--- src/rtl/mul_sweep_driver.sv ---
// Exhaustive operand sweep driver/checker for a combinational WIDTH x WIDTH multiplier.
// Optional worst-pair capture ports are enabled by defining WORST_CASE_CAPTURE_EN.
module mul_sweep_driver #(
  parameter int unsigned WIDTH = 6
) (
  input  logic                 i_clk,
  input  logic                 i_rst_n,
  input  logic                 i_start,
  input  logic                 i_abort,
  output logic [WIDTH-1:0]     o_mul_in1,
  output logic [WIDTH-1:0]     o_mul_in2,
  input  logic [2*WIDTH-1:0]   i_mul_out,
  input  logic                 i_mul_overflow,
  output logic                 o_busy,
  output logic                 o_done,
  output logic [2*WIDTH:0]     o_err_count,
  output logic [4*WIDTH-1:0]   o_sum_abs_err,
  output logic [2*WIDTH-1:0]   o_max_err,
`ifdef WORST_CASE_CAPTURE_EN
  output logic [WIDTH-1:0]     o_worst_in1,
  output logic [WIDTH-1:0]     o_worst_in2,
  output logic [2*WIDTH-1:0]   o_worst_out,
`endif
  output logic                 o_ovf_seen
);

  localparam int unsigned PW = 2 * WIDTH;

  typedef enum logic [1:0] {
    StIdle,
    StSweep,
    StDone
  } state_e;

  state_e          r_state;
  logic [PW-1:0]   r_idx;
  logic [PW-1:0]   w_exact;
  logic [PW-1:0]   w_abs_err;
  logic            w_err;
  logic            w_new_max;

  assign o_mul_in1 = r_idx[PW-1:WIDTH];
  assign o_mul_in2 = r_idx[WIDTH-1:0];

  // Subtraction ordered by magnitude, so the PW-bit result is always the true |difference|.
  assign w_exact   = PW'(o_mul_in1) * PW'(o_mul_in2);
  assign w_abs_err = (i_mul_out < w_exact) ? (w_exact - i_mul_out) : (i_mul_out - w_exact);
  assign w_err     = (w_abs_err != '0);
  assign w_new_max = (w_abs_err > o_max_err);

  always_ff @(posedge i_clk or negedge i_rst_n) begin
    if (!i_rst_n) begin
      r_state       <= StIdle;
      r_idx         <= '0;
      o_busy        <= 1'b0;
      o_done        <= 1'b0;
      o_err_count   <= '0;
      o_sum_abs_err <= '0;
      o_max_err     <= '0;
      o_ovf_seen    <= 1'b0;
`ifdef WORST_CASE_CAPTURE_EN
      o_worst_in1   <= '0;
      o_worst_in2   <= '0;
      o_worst_out   <= '0;
`endif
    end else begin
      unique case (r_state)
        StIdle, StDone: begin
          if (i_abort) begin
            r_state <= StIdle;
            o_busy  <= 1'b0;
            o_done  <= 1'b0;
          end else if (i_start) begin
            r_state       <= StSweep;
            r_idx         <= '0;
            o_busy        <= 1'b1;
            o_done        <= 1'b0;
            o_err_count   <= '0;
            o_sum_abs_err <= '0;
            o_max_err     <= '0;
            o_ovf_seen    <= 1'b0;
`ifdef WORST_CASE_CAPTURE_EN
            o_worst_in1   <= '0;
            o_worst_in2   <= '0;
            o_worst_out   <= '0;
`endif
          end
        end

        StSweep: begin
          // The pair on the ports is always accounted for, even on an aborting edge.
          if (w_err) begin
            o_err_count <= o_err_count + (PW + 1)'(1);
          end
          o_sum_abs_err <= o_sum_abs_err + (4 * WIDTH)'(w_abs_err);
          if (w_new_max) begin
            o_max_err <= w_abs_err;
`ifdef WORST_CASE_CAPTURE_EN
            o_worst_in1 <= o_mul_in1;
            o_worst_in2 <= o_mul_in2;
            o_worst_out <= i_mul_out;
`endif
          end
          o_ovf_seen <= o_ovf_seen | i_mul_overflow;

          if (i_abort) begin
            r_state <= StIdle;
            o_busy  <= 1'b0;
            o_done  <= 1'b0;
          end else if (r_idx == '1) begin
            r_state <= StDone;
            o_busy  <= 1'b0;
            o_done  <= 1'b1;
          end else begin
            r_idx <= r_idx + PW'(1);
          end
        end

        default: begin
          r_state <= StIdle;
          o_busy  <= 1'b0;
          o_done  <= 1'b0;
        end
      endcase
    end
  end

endmodule

--- config.mk ---
export PLATFORM = ihp-sg13g2
export DESIGN_NAME = mul_sweep_driver
export DESIGN_NICKNAME = d
export VERILOG_FILES = /design/src/rtl/mul_sweep_driver.sv
export SDC_FILE = /design/constraint.sdc
export NUM_CORES = 1
export LEC_CHECK = 0
export ABC_AREA = 1
export BUFFER_PORTS_ARGS = -buffer_cell sg13g2_buf_2
export CAP_MARGIN = 15
export CORE_ASPECT_RATIO = 0.6
export CORE_MARGIN = 24
export CORE_UTILIZATION = 50
export CTS_BUF_LIST = sg13g2_buf_8
export CTS_CLUSTER_SIZE = 7
export DETAILED_ROUTE_END_ITERATION = 10
export HOLD_SLACK_MARGIN = 0.06
export PLACE_DENSITY = 0.77
export SLEW_MARGIN = 5
export SYNTH_ARGS = -nofsm -noshare
export SYNTH_HDL_FRONTEND = slang
export SYNTH_SLANG_ARGS = --single-unit
export TNS_END_PERCENT = 1
--- constraint.sdc ---
create_clock -name i_clk -period 6.2 [get_ports i_clk]
set_input_delay 0.62 -clock i_clk [delete_from_list [all_inputs] [get_ports i_clk]]
set_output_delay 0.62 -clock i_clk [all_outputs]
set_load 0.02 [all_outputs]
After elaboration in Yosys (flattened, before gate mapping)
Cells that the tools add are included.
Word-level totals
  bits in registers: 66
  input bits: 17
  output and inout port bits: 64
  word-level logic and storage cells: 69
Cells by class
  $add $sub $neg: 5
  multipliers: 1
  order comparisons: 2
  equal/unequal tests: 11
  mux-type cells: 32
  bitwise operators: 1
  reduce and logical (&&, ||, !) cells: 9
Operator list (count)
  12-bit 2-to-1 mux: 6
  24-bit 2-to-1 mux: 2
  12-bit case mux with 2 select lines: 2
  24-bit case mux with 2 select lines: 1
  13-bit 2-to-1 mux: 3
  13-bit case mux with 2 select lines: 1
  24-bit by 12-bit adder with 24-bit output: 1
  12-bit subtractor: 2
  13-bit by 1-bit adder with 13-bit output (second input constant): 1
  12-bit by 1-bit adder with 12-bit output (second input constant): 1
  12-bit == test (second input constant): 1
  12-bit greater-than comparator: 1
  12-bit < comparator: 1
  6-bit by 6-bit multiplier with 12-bit output: 1
  2-bit != test (second input constant): 6
  12-bit nonzero test: 1
  1-bit 2-to-1 mux: 9
  2-bit 2-to-1 mux: 4
  4-bit AND reduction: 2
  3-bit != test (second input constant): 2
  1-bit case mux with 2 select lines: 3
  5-bit AND reduction: 1
  2-bit case mux with 2 select lines: 1
  3-bit AND reduction: 1
  7 further kinds: 7

Logic depth before layout (Yosys ltp)
Gate-level depths: netlist (run 1).
  depth in word-level cells: 6
  mapped depth: 53
  mapped depth without buffers: 51

Worst setup path before layout (run 1)
No wires, ideal clock.
  path type: flip-flop to flip-flop
  from: register r_idx[1]
  to: register o_sum_abs_err[23]
  setup time: 121 ps
  data arrival time: 3615 ps
  required time: 6079 ps
  slack: 2464 ps
  cell stages (with the launch flop): 47
  buffers on the path: 5
  clock period less this slack: 3736 ps
  path through: dfrbpq_1 > buf_8 > nand2_1 > inv_1 > nand2_2 > nand3_1 > nand3b_1 > nand2_1 > or2_1 > buf_2 > nand2_1 > nor2b_2 > a21oi_2 > o21ai_1 > nand2_2 > nand2_2 > nand2_2 > nand2_2 > [11 not listed] > xnor2_1 > nor2_2 > nor2_2 > nand3_1 > nand2_2 > nand3_1 > nand2_2 > nand3_1 > nand2_2 > nand3_1 > nand2_2 > nand2_2 > nand2_2 > nand4_1 > buf_4 > nor3_1 > nor2b_1 > nor2_1
Between the ends
  cells in the longest elaborated chain, start to end: 5
  elaborated cells on any way between the ends: 7
  those cells by class: 3 x add/sub; 1 x mul; 1 x order compare; 2 x mux
Ends and longest elaborated chain
  from (decl): RTL line 36  | logic [PW-1:0] r_idx;
  from (signal assigned): RTL line 115  | r_idx <= r_idx + PW'(1);
  6-bit by 6-bit multiplier with 12-bit output *: RTL line 46  | assign w_exact = PW'(o_mul_in1) * PW'(o_mul_in2);
  12-bit subtractor / 12-bit < comparator (equally long branches): RTL line 47  | assign w_abs_err = (i_mul_out < w_exact) ? (w_exact - i_mul_out) : (i_mul_out - w_exact);
  12-bit 2-to-1 mux *: RTL line 47
  24-bit by 12-bit adder with 24-bit output *: RTL line 95  | o_sum_abs_err <= o_sum_abs_err + (4 * WIDTH)'(w_abs_err);
  24-bit case mux with 2 select lines *: RTL line 67  | unique case (r_state)
  to (signal assigned): RTL line 95
  to (decl): RTL line 17  | output logic [4*WIDTH-1:0] o_sum_abs_err,
Every way passes the cells marked *; elsewhere a longest branch is shown, timed or not.
A chain may end at the register's enable or synchronous reset.

Final worst setup path (run 1)
  from: register r_idx[1]
  to: register o_max_err[2]
Between the ends
  cells in the longest elaborated chain, start to end: 6
  elaborated cells on any way between the ends: 10
  those cells by class: 2 x add/sub; 1 x mul; 2 x order compare; 1 x eq/ne; 3 x mux; 1 x reduce/logical
Ends and longest elaborated chain
  6-bit by 6-bit multiplier with 12-bit output *: RTL line 46
  12-bit subtractor / 12-bit < comparator (equally long branches): RTL line 47
  12-bit 2-to-1 mux *: RTL line 47
  12-bit greater-than comparator: RTL line 49  | assign w_new_max = (w_abs_err > o_max_err);
  2-bit != test (no source line)
  4-bit AND reduction (no source line)
  to (signal assigned): RTL line 97  | o_max_err <= w_abs_err;
  to (decl): RTL line 18  | output logic [2*WIDTH-1:0] o_max_err,
Every way passes the cells marked *; elsewhere a longest branch is shown, timed or not. The select of a mux whose other input is x is not followed.

==> summary.md, run 1 <==
| Metric | Value |
|---|---|
| Longest Clk Path Bufs | 2 |
| CP endpoint kind | register |
| Worst Skew | 5.29 ps |
| Register bit total from synthesis | 64 |
| Nets | 967 |
| Distinct cells, synth | 35 |
| CP max-delay cell | xnor2_1 |
| DRT iter0 DRCs | 311 |
| Leak pwr | 563 nW |
| Initial DRT Pass Iterations | 4 |
| Post-place instance area | 10500 um2 |
| Number of global-route vias before repair | 5551 |
| Starting density of the core | 51.6% |
| Post-DRT Antenna Nets | 0 |
| Worst reg2reg path startpoint | r_idx[1] |
| FF-to-FF path depth | 45 |
| Site Rows | 28 |
| Tapcell Cnt | 0 |
| Max Fclk | 204 MHz |
| Outcome | finished, violations left |
| Buf+Inv Stages, Crit Path | 6 |
| Gate Count Post-Synth | 849 |
| Die height | 157 um |
| Die width | 230 um |
| Root buffer cell | buf_8 |
| Drt wl/cell | 21.5 um |
| First-pass GRT wire length | 32800 um |
| Peak VDD IR | 1.88 mV |
| Synth cell count leaders | 169 x nand2_1, 123 x inv_1, 98 x nor2_1, 64 x dfrbpq_1, 60 x a21oi_1 |
| Area fraction of the dominant cell type after synthesis | 31.7% |
| Via count | 5445 |
| Resize count post-CTS | 0 |
| Fillers | 1150 |
| Top delay family on crit path | simple AND/OR/NAND/NOR gates |
| Final worst path period share | 79.2% |
| Top-count cell post-synth | nand2_1 |
| Pwr Density | 125 nW/um2 |
| GR Util All Layers | 7.73% |
| HP Class | register to register |
| DRC viols | 0 |
| Critical Path RT | 6300 ps |
| Setup violators final | 0 |
| Post-route cell area | 10900 um2 |
| Final hold violation count | 0 |
| Vias per cell | 5.74 |
| CTS buffer count | 17 |
| Total Wirelength | 20400 um |
| Slowest Stage Delay on Critical Path | 310 ps |
| Pin count of the biggest net entering global routing | 17 |
| Port Buffers | 80 |
| RSZ-0062 raised after global routing | no |
| Overflow after GRT | 0 |
| Area leader, netlist | dfrbpq_1 |
| CORE AREA | 19200 um2 |
| Setup slack, reg-to-reg | 1290 ps |
| CP Class | register to register |
| Register Area | 3140 um2 |
| Initial antenna violation count | 0 |
| Final GP Congestion | 0.510 |
| Max Slew Vio Count | 0 |
| R2R Path End | o_max_err[2] |
| CTS sink count | 64 |
| Avg Synthesized Cell Area | 11.7 um2 |
| Cell mode on critical path | nand2_1 |
| CTS tree | done |
| Maxcap violations | 0 |
| Post-route setup TNS | 0 ps |
| Postcts setup bufs | 0 |
| Max-fanout violation count | 1 |
| I/O pins | 81 |
| Clock latency at the later pin of the worst-skew pair | 220 ps |
| Worst-path clk slew | 30 ps |
| Multi-input gate area | 5680 um2 |
| Hold_sp | o_ovf_seen |
| Top_reg_cell synth | dfrbpq_1 |
| Area of the mapped netlist | 9900 um2 |
| Mapped Nets | 866 |
| Critical path startpoint category | register |
| Synth-to-layout area growth | 9.88% |
| Min cycle time layout | 4910 ps |
| Crit path arrival time | 5010 ps |
| Hold Path Sink | o_ovf_seen |
| N_diodes | 0 |
| CTS H-tree lvls | 4 |
| Yosys warning total | 1 |
| Fraction of layout cells with a size suffix above 1 | 15.9% |
| Die area | 36100 um2 |
| Violated checks | fanout limit |
| Sequential fraction of the synthesis area | 31.7% |
| Hold Buf Count CTS | 0 |
| Max FO, Critical Path | 8 |
| Cells taking the most area after synthesis | dfrbpq_1 32%, nand2_1 12%, nor2_1 7.2% |
| DP Wirelength | 17000 um |
| Hold path depth | 2 |
| Worst-Margin Slew | 395 ps |
| Max-slew headroom | 84.2% |
==> sequential cells by signal (all words and copies together) (netlist names) <==
signal / flops
r_idx: 12
o_ovf_seen: 1
r_state: 1
o_sum_abs_err: 24
o_busy: 1
o_err_count: 13
o_max_err: 12
==> area by class of cell <==
cell class,count,area share [%]
multi-input combinational,628,52.2
sequential,64,28.8
timing repair buffer,111,8.74
inverter,128,6.52
clock buffer,17,3.69
==> cell families after synthesis <==
group	after synthesis	share of synthesized area [%]
buf+inv	157	10.9
simple gates	448	37.9
flops	64	31.7
xor+xnor	44	6.45
compound gates	135	12.9
mux	1	0.183
==> worst reg2reg max path, delay by kind of cell, from the launching register on <==
kind	cells	stage delay, ps
AND/OR/NAND/NOR	30	2500
flip-flops	1	210
buffers and inverters	6	980
XOR/XNOR	1	310
AO/OA/AOI/OAI	8	740
==> layout by cell type (no fill, tap or decap), drive strengths merged <==
cell type / instances
nand2: 201
inv: 128
buf: 128
nor2: 104
dfrbpq: 64
a21oi: 63
o21ai: 56
nand3: 53
xnor2: 29
nor3: 24
nor2b: 19
nand2b: 18
xor2: 15
a22oi: 14
nand3b: 12
nand4: 6
or2: 4
and2: 3
a21o: 2
and3: 2
or3: 1
mux2: 1
nor4: 1
==> worst max path at each step <==
stage | start | end | slack (ps) | depth (start not counted)
3_5_place_dp | r_idx[1] | o_max_err[2] | 1380 | 49
5_1_grt | r_idx[1] | o_max_err[2] | 760 | 50
3_3_place_gp | r_idx[1] | o_max_err[4] | 1500 | 47
6_report | r_idx[1] | o_max_err[2] | 1290 | 45
2_1_floorplan | r_idx[1] | o_sum_abs_err[23] | 2460 | 46
4_1_cts | r_idx[1] | o_max_err[2] | 1370 | 49
==> stage by stage <==
stage	hold WS [ps]	setup slack, ps	utilization (%)	total power, mW	instances
finish	282	1290	56.7	1.36	948
global route	310	760	56.7	1.43	948
CTS	283	1370	56.7	1.36	948
detailed placement	275	1380	54.6	1.05	931
global placement	277	1500	54.6	1.04	931
floorplan	322	2460	-	0.928	849
==> power by group <==
group / switching [mW] / internal [mW] / total (mW)
Sequential: 0.0418 / 0.662 / 0.704
Clock: 0.116 / 0.199 / 0.316
Combinational: 0.217 / 0.119 / 0.337
==> per-layer routing <==
metal	GRT usage, %	wire length (um)	share of wire (%)
Metal2	16.1	9190	45
Metal3	14.9	10800	53
Metal4	0	406	2.0
Metal5	0	0	0
No activity file was read; power rests on OpenSTA's default activity.
==> run 2, diff against run 1 <==
==> constraint.sdc (replaced) <==
create_clock -name i_clk -period 4.6 [get_ports i_clk]
set_input_delay 0.46 -clock i_clk [delete_from_list [all_inputs] [get_ports i_clk]]
set_output_delay 0.46 -clock i_clk [all_outputs]
set_load 0.02 [all_outputs]
==> summary.md, run 2 (synthesized netlist as in run 1, its figures left out) <==
| Metric | Value |
|---|---|
| Max FO, Critical Path | 8 (unchanged) |
| Overflow after GRT | 0 (unchanged) |
| CTS sink count | 64 (unchanged) |
| Initial DRT Pass Iterations | 4 (unchanged) |
| Peak VDD IR | 2.69 mV (+43%) |
| CP max-delay cell | dfrbpq_2 |
| Final worst path period share | 92.3% (+13 points) |
| Register Area | 3150 um2 (+0.41%) |
| Most frequent cells in the layout | 161 x nand2_1, 123 x inv_1, 95 x nor2_1, 86 x buf_2, 59 x a21oi_1 |
| Initial antenna violation count | 0 (unchanged) |
| Die width | 230 um (unchanged) |
| Nets | 994 (+2.8%) |
| Die area | 36100 um2 (unchanged) |
| HP Class | register to register |
| Outcome | finished, violations left |
| Synth-to-layout area growth | 13.0% |
| Biggest register | o_sum_abs_err |
| Max-fanout violation count | 1 (unchanged) |
| Critical Path RT | 4700 ps (-1600 ps) |
| CTS tree | done |
| Total Wirelength | 20900 um (+2.5%) |
| Net Sw Frac | 27.7% (+0.056 points) |
| N_diodes | 0 (unchanged) |
| Worst-Margin Slew | 486 ps (+90.7 ps) |
| Site Rows | 28 (unchanged) |
| Min cycle time layout | 4250 ps (-664 ps) |
| Fraction of layout cells with a size suffix above 1 | 18.7% (+2.7 points) |
| Pin count of the biggest net entering global routing | 17 (unchanged) |
| Violated checks | fanout limit |
| Setup violators final | 0 (unchanged) |
| CTS buffer count | 17 (unchanged) |
| Drt wl/cell | 21.5 um (-0.30%) |
| Comb power frac | 25.5% (+0.7 points) |
| Clock latency at the later pin of the worst-skew pair | 230 ps (about the same) |
| P_int | 1.33 mW (+36%) |
| Max Fclk | 236 MHz (+16%) |
| CP endpoint kind | register |
| Worst-path clk slew | 30 ps (about the same) |
| Worst Skew | 7.79 ps (+2.50 ps) |
| DP Wirelength | 17000 um (-0.30%) |
| Largest regs | o_sum_abs_err: 24 flops, o_err_count: 13 flops |
| Slowest Stage Delay on Critical Path | 220 ps (-90 ps) |
| DRC viols | 0 (unchanged) |
| Critical path startpoint category | register |
| Starting density of the core | 51.6% (unchanged) |
| Leak pwr | 540 nW (-4.1%) |
| CTS H-tree lvls | 4 (unchanged) |
| Sw Pwr | 0.512 mW (+36%) |
| Final GP Congestion | 0.511 (+0.22%) |
| Cell mode on critical path | nand2_2 |
| Crit path arrival time | 4350 ps (-660 ps) |
| Longest Clk Path Bufs | 2 (unchanged) |
| Max Slew Vio Count | 0 (unchanged) |
| Via count | 5541 (+1.8%) |
| Max reg flops | 24 (unchanged) |
| Vias per cell | 5.68 (-1.1%) |
| Fillers | 1174 (+2.1%) |
| Final hold violation count | 0 (unchanged) |
| Number of global-route vias before repair | 5594 (+0.77%) |
| Maxcap violations | 0 (unchanged) |
| Multi-input gate area | 5740 um2 (+0.93%) |
| Pwr Total | 1.85 mW (+36%) |
| Fin util | 58.3% (+1.6 points) |
| Tapcell Cnt | 0 (unchanged) |
| Post-DRT Antenna Nets | 0 (unchanged) |
| Max-slew headroom | 80.6% (-3.6 points) |
| Root buffer cell | buf_8 |
| CORE AREA | 19200 um2 (unchanged) |
| Sequential power share | 51.6% (-0.3 points) |
| Port Buffers | 80 (unchanged) |
| Pwr Density | 165 nW/um2 (+32%) |
| CP Class | register to register |
| Commonest non-fill, non-tap cell in the layout | nand2_1 |
| GR Util All Layers | 7.70% (-0.035 points) |
| I/O pins | 81 (unchanged) |
| Die height | 157 um (unchanged) |
| Clk pwr share | 22.9% (-0.4 points) |
| DRT iter0 DRCs | 217 (-30%) |
| First-pass GRT wire length | 32900 um (+0.15%) |
-- run 2: timing repair --
item / in CTS / in global routing
hold buffers: 0 / 0
setup buffers: 0 / 27
setup endpoints to repair: 0 / 28
gates resized for setup: 0 / 28
-- run 2: worst paths after layout --
kind | from | end | slack [ps] | depth (start not counted)
worst min register to register | o_ovf_seen | o_ovf_seen | 290 | 2
min in group asynchronous | i_rst_n | o_sum_abs_err[21] | 460 | 1
max in group asynchronous | i_rst_n | r_idx[2] | 3390 | 4
worst max-delay path | r_idx[1] | o_sum_abs_err[7] | 350 | 47
worst min-delay path | o_ovf_seen | o_ovf_seen | 290 | 2
worst max register to register | r_idx[1] | o_sum_abs_err[7] | 350 | 47
-- run 2: cell type report --
class / count / share of cell area (%)
clock buffer: 17 / 3.58
timing repair buffer: 138 / 10.7
sequential: 64 / 28.1
inverter: 128 / 6.34
multi-input combinational: 628 / 51.3
-- run 2: through the flow --
stage,TNS [ps],setup WS [ps],hold WS (ps),cell area [um2],cells
final,0,354,290,11200,975
after global routing,-345,-98.2,301,11200,975
after CTS,0,132,291,10900,948
after detailed placement,0,171,283,10500,931
after global placement,0,364,274,10500,931
after floorplan,0,864,322,9900,849
-- run 2: routing by layer --
metal | up-vias | wire (um) | global-route usage (%)
Metal5 | - | 16 | 0
Metal4 | 4 | 359 | 0
Metal3 | 76 | 10600 | 14.6
Metal2 | 2476 | 9980 | 16.3
Metal1 | 2985 | - | -
-- run 2: worst max-delay path: cells and delay by family (launching register included) --
| family | cells | cell delay (ps) |
|---|---|---|
| buffers and inverters | 14 | 1100 |
| AOI/OAI and AO/OA | 4 | 370 |
| and+or+nand+nor | 28 | 2240 |
| DFF | 1 | 220 |
| xor gates and xnor gates | 1 | 210 |
-- run 2: power groups by stage --
stage,sequential (mW),combinational (mW),clock [mW]
CTS,0.952,0.456,0.427
detailed placement,0.956,0.454,0
finish,0.953,0.471,0.423
global route,0.966,0.524,0.452
global placement,0.954,0.449,0
floorplan,0.995,0.256,0
==> run 3, diff against run 2 <==
--- a/config.mk
+++ b/config.mk
@@ -16,7 +16,6 @@
 export DETAILED_ROUTE_END_ITERATION = 10
 export HOLD_SLACK_MARGIN = 0.06
 export PLACE_DENSITY = 0.77
-export SLEW_MARGIN = 5
 export SYNTH_ARGS = -nofsm -noshare
 export SYNTH_HDL_FRONTEND = slang
 export SYNTH_SLANG_ARGS = --single-unit
==> constraint.sdc (replaced) <==
create_clock -name i_clk -period 4.9 [get_ports i_clk]
set_input_delay 0.49 -clock i_clk [delete_from_list [all_inputs] [get_ports i_clk]]
set_output_delay 0.49 -clock i_clk [all_outputs]
set_load 0.02 [all_outputs]
==> summary.md, run 3 (synthesized netlist as in run 1, its figures left out) <==
| Metric | Value |
|---|---|
| Outcome | finished, violations left |
| Violated checks | fanout limit |
| Post-DRT Antenna Nets | 0 (unchanged) |
| Last element of the critical path | o_sum_abs_err[19] |
| Final worst path period share | 89.5% (-2.8 points) |
| Commonest non-fill, non-tap cell in the layout | nand2_1 |
| DP Wirelength | 17200 um (+1.1%) |
| Initial DRT Pass Iterations | 4 (unchanged) |
| N_diodes | 0 (unchanged) |
| Max reg flops | 24 (unchanged) |
| Peak VDD IR | 3.27 mV (+22%) |
| CP Class | register to register |
| HP Class | register to register |
| Longest Clk Path Bufs | 2 (unchanged) |
| Nets | 971 (-2.3%) |
| GR Util All Layers | 7.77% (+0.071 points) |
| Slowest Stage Delay on Critical Path | 250 ps (+30 ps) |
| Pin count of the biggest net entering global routing | 17 (unchanged) |
| RSZ-0062 raised after global routing | no |
| Vias per cell | 5.80 (+2.1%) |
| Max-slew headroom | 82.7% (+2.1 points) |
| Drt wl/cell | 21.9 um (+2.0%) |
| Sw Pwr | 0.486 mW (-5.2%) |
| Fin util | 56.9% (-1.4 points) |
| Sequential power share | 51.6% (about the same) |
| Largest regs | o_sum_abs_err: 24 flops, o_err_count: 13 flops |
| Pwr Total | 1.73 mW (-6.4%) |
| Critical path depth | 45 (-4.3%) |
| Die height | 157 um (unchanged) |
| Leak pwr | 562 nW (+4.1%) |
| Total Wirelength | 20800 um (-0.42%) |
| Starting density of the core | 51.6% (unchanged) |
| Comb power frac | 25.1% (-0.4 points) |
| Final GP Congestion | 0.509 (-0.41%) |
| Die width | 230 um (unchanged) |
| I/O pins | 81 (unchanged) |
| CP Launch Point | r_idx[1] |
| Worst Skew | 6.75 ps (-1.04 ps) |
| Finished Layout Cells | 952 (-2.4%) |
| Max-fanout violation count | 1 (unchanged) |
| DRC viols | 0 (unchanged) |
| CTS H-tree lvls | 4 (unchanged) |
| Worst reg2reg path startpoint | r_idx[1] |
| Max FO, Critical Path | 8 (unchanged) |
| Site Rows | 28 (unchanged) |
| DRT iter0 DRCs | 254 (+17%) |
| Overflow after GRT | 0 (unchanged) |
| CP endpoint kind | register |
| Biggest register | o_sum_abs_err |
| Worst-path clk slew | 30 ps (about the same) |
| Clock latency at the later pin of the worst-skew pair | 220 ps (about the same) |
| R2R Path End | o_sum_abs_err[19] |
| Fraction of layout cells with a size suffix above 1 | 16.6% (-2.1 points) |
| P_int | 1.24 mW (-6.9%) |
| Setup slack, reg-to-reg | 510 ps (+160 ps) |
| Post-Place Cells | 931 (unchanged) |
| Top delay family on crit path | simple AND/OR/NAND/NOR gates |
| CTS tree | done |
| Net Sw Frac | 28.1% (+0.36 points) |
| Min cycle time layout | 4390 ps (+141 ps) |
| Maxcap violations | 0 (unchanged) |
| Post-route setup TNS | 0 ps (unchanged) |
| First-pass GRT wire length | 33200 um (+1.2%) |
| Max Fclk | 228 MHz (-3.2%) |
| Initial antenna violation count | 0 (unchanged) |
| DP Worst Slack | 351 ps (+180 ps) |
| CORE AREA | 19200 um2 (unchanged) |
| Root buffer cell | buf_8 |
| Most frequent cells in the layout | 169 x nand2_1, 123 x inv_1, 97 x nor2_1, 83 x buf_2, 64 x dfrbpq_1 |
| Crit path arrival time | 4490 ps (+140 ps) |
| Worst-Margin Slew | 434 ps (-52.1 ps) |
| CP max-delay cell | xnor2_1 |
| Number of global-route vias before repair | 5646 (+0.93%) |
| Critical Path RT | 5000 ps (+300 ps) |
| Port Buffers | 80 (unchanged) |
| Clk pwr share | 23.2% (+0.3 points) |
| Via count | 5526 (-0.27%) |
| Tapcell Cnt | 0 (unchanged) |
| Critical path startpoint category | register |
| Buf+Inv Stages, Crit Path | 3 (-11) |
| Pwr Density | 158 nW/um2 (-4.2%) |
| Die area | 36100 um2 (unchanged) |
| CTS sink count | 64 (unchanged) |
| Synth-to-layout area growth | 10.4% |
| Final hold violation count | 0 (unchanged) |
| Setup violators final | 0 (unchanged) |
| FF-to-FF path depth | 45 (-4.3%) |
| CTS buffer count | 17 (unchanged) |
| Cell mode on critical path | nand2_2 |
| Final critical-path setup slack | 513 ps (+159 ps) |
| Max Slew Vio Count | 0 (unchanged) |
run 3: how the worst min path moves through the flow:
stage                     cells after the start  slack (ps)  startpoint          to
after floorplan                               2         320  o_ovf_seen  o_ovf_seen
after global placement                        2         270  o_ovf_seen  o_ovf_seen
after detailed placement                      2         280  o_ovf_seen  o_ovf_seen
after CTS                                     2         280  o_ovf_seen  o_ovf_seen
after global routing                          2         300  o_ovf_seen  o_ovf_seen
final                                         2         290  o_ovf_seen  o_ovf_seen
run 3: cell type report:
cell class | count | area [um2]
fillers | 1138 | 8270
multi-input cells | 628 | 5690
flip-flops and latches | 64 | 3140
repair buffers | 115 | 992
inverters | 128 | 709
clock buffers | 17 | 401
run 3: repair_timing:
item                                    in CTS  in global routing
setup buffers                                0                  4
hold buffers                                 0                  0
endpoints found under the setup margin       0                 17
resized for setup                            0                  5
hold endpoints to repair                     0                  0
run 3: metal layers:
layer   wire length, um  vias to the layer above  share of wire, %  GRT usage (%)
Metal5                0                        -                 0              0
Metal4              250                        0               1.2              0
Metal3            10900                       73                52           15.0
Metal2             9720                     2516                47           16.1
Metal1                -                     2937                 -              -
run 3: stage by stage:
step	cell area (um2)	hold slack, ps
final	10900	285
after global routing	10900	304
after CTS	10900	284
after detailed placement	10500	277
after global placement	10500	274
after floorplan	9900	322
run 3: power by group through the flow:
stage          sequential (mW)  combinational, mW  clock, mW
2_1_floorplan            0.934              0.240          0
3_3_place_gp             0.896              0.423          0
3_5_place_dp             0.897              0.430          0
4_1_cts                  0.892              0.434      0.405
5_1_grt                  0.903              0.479      0.429
6_report                 0.893              0.434      0.402
run 3: worst min-delay path: stages (launching register included):
cell      delay [ps]
dfrbpq_1         180
a21oi_1           40
nor2_1            30
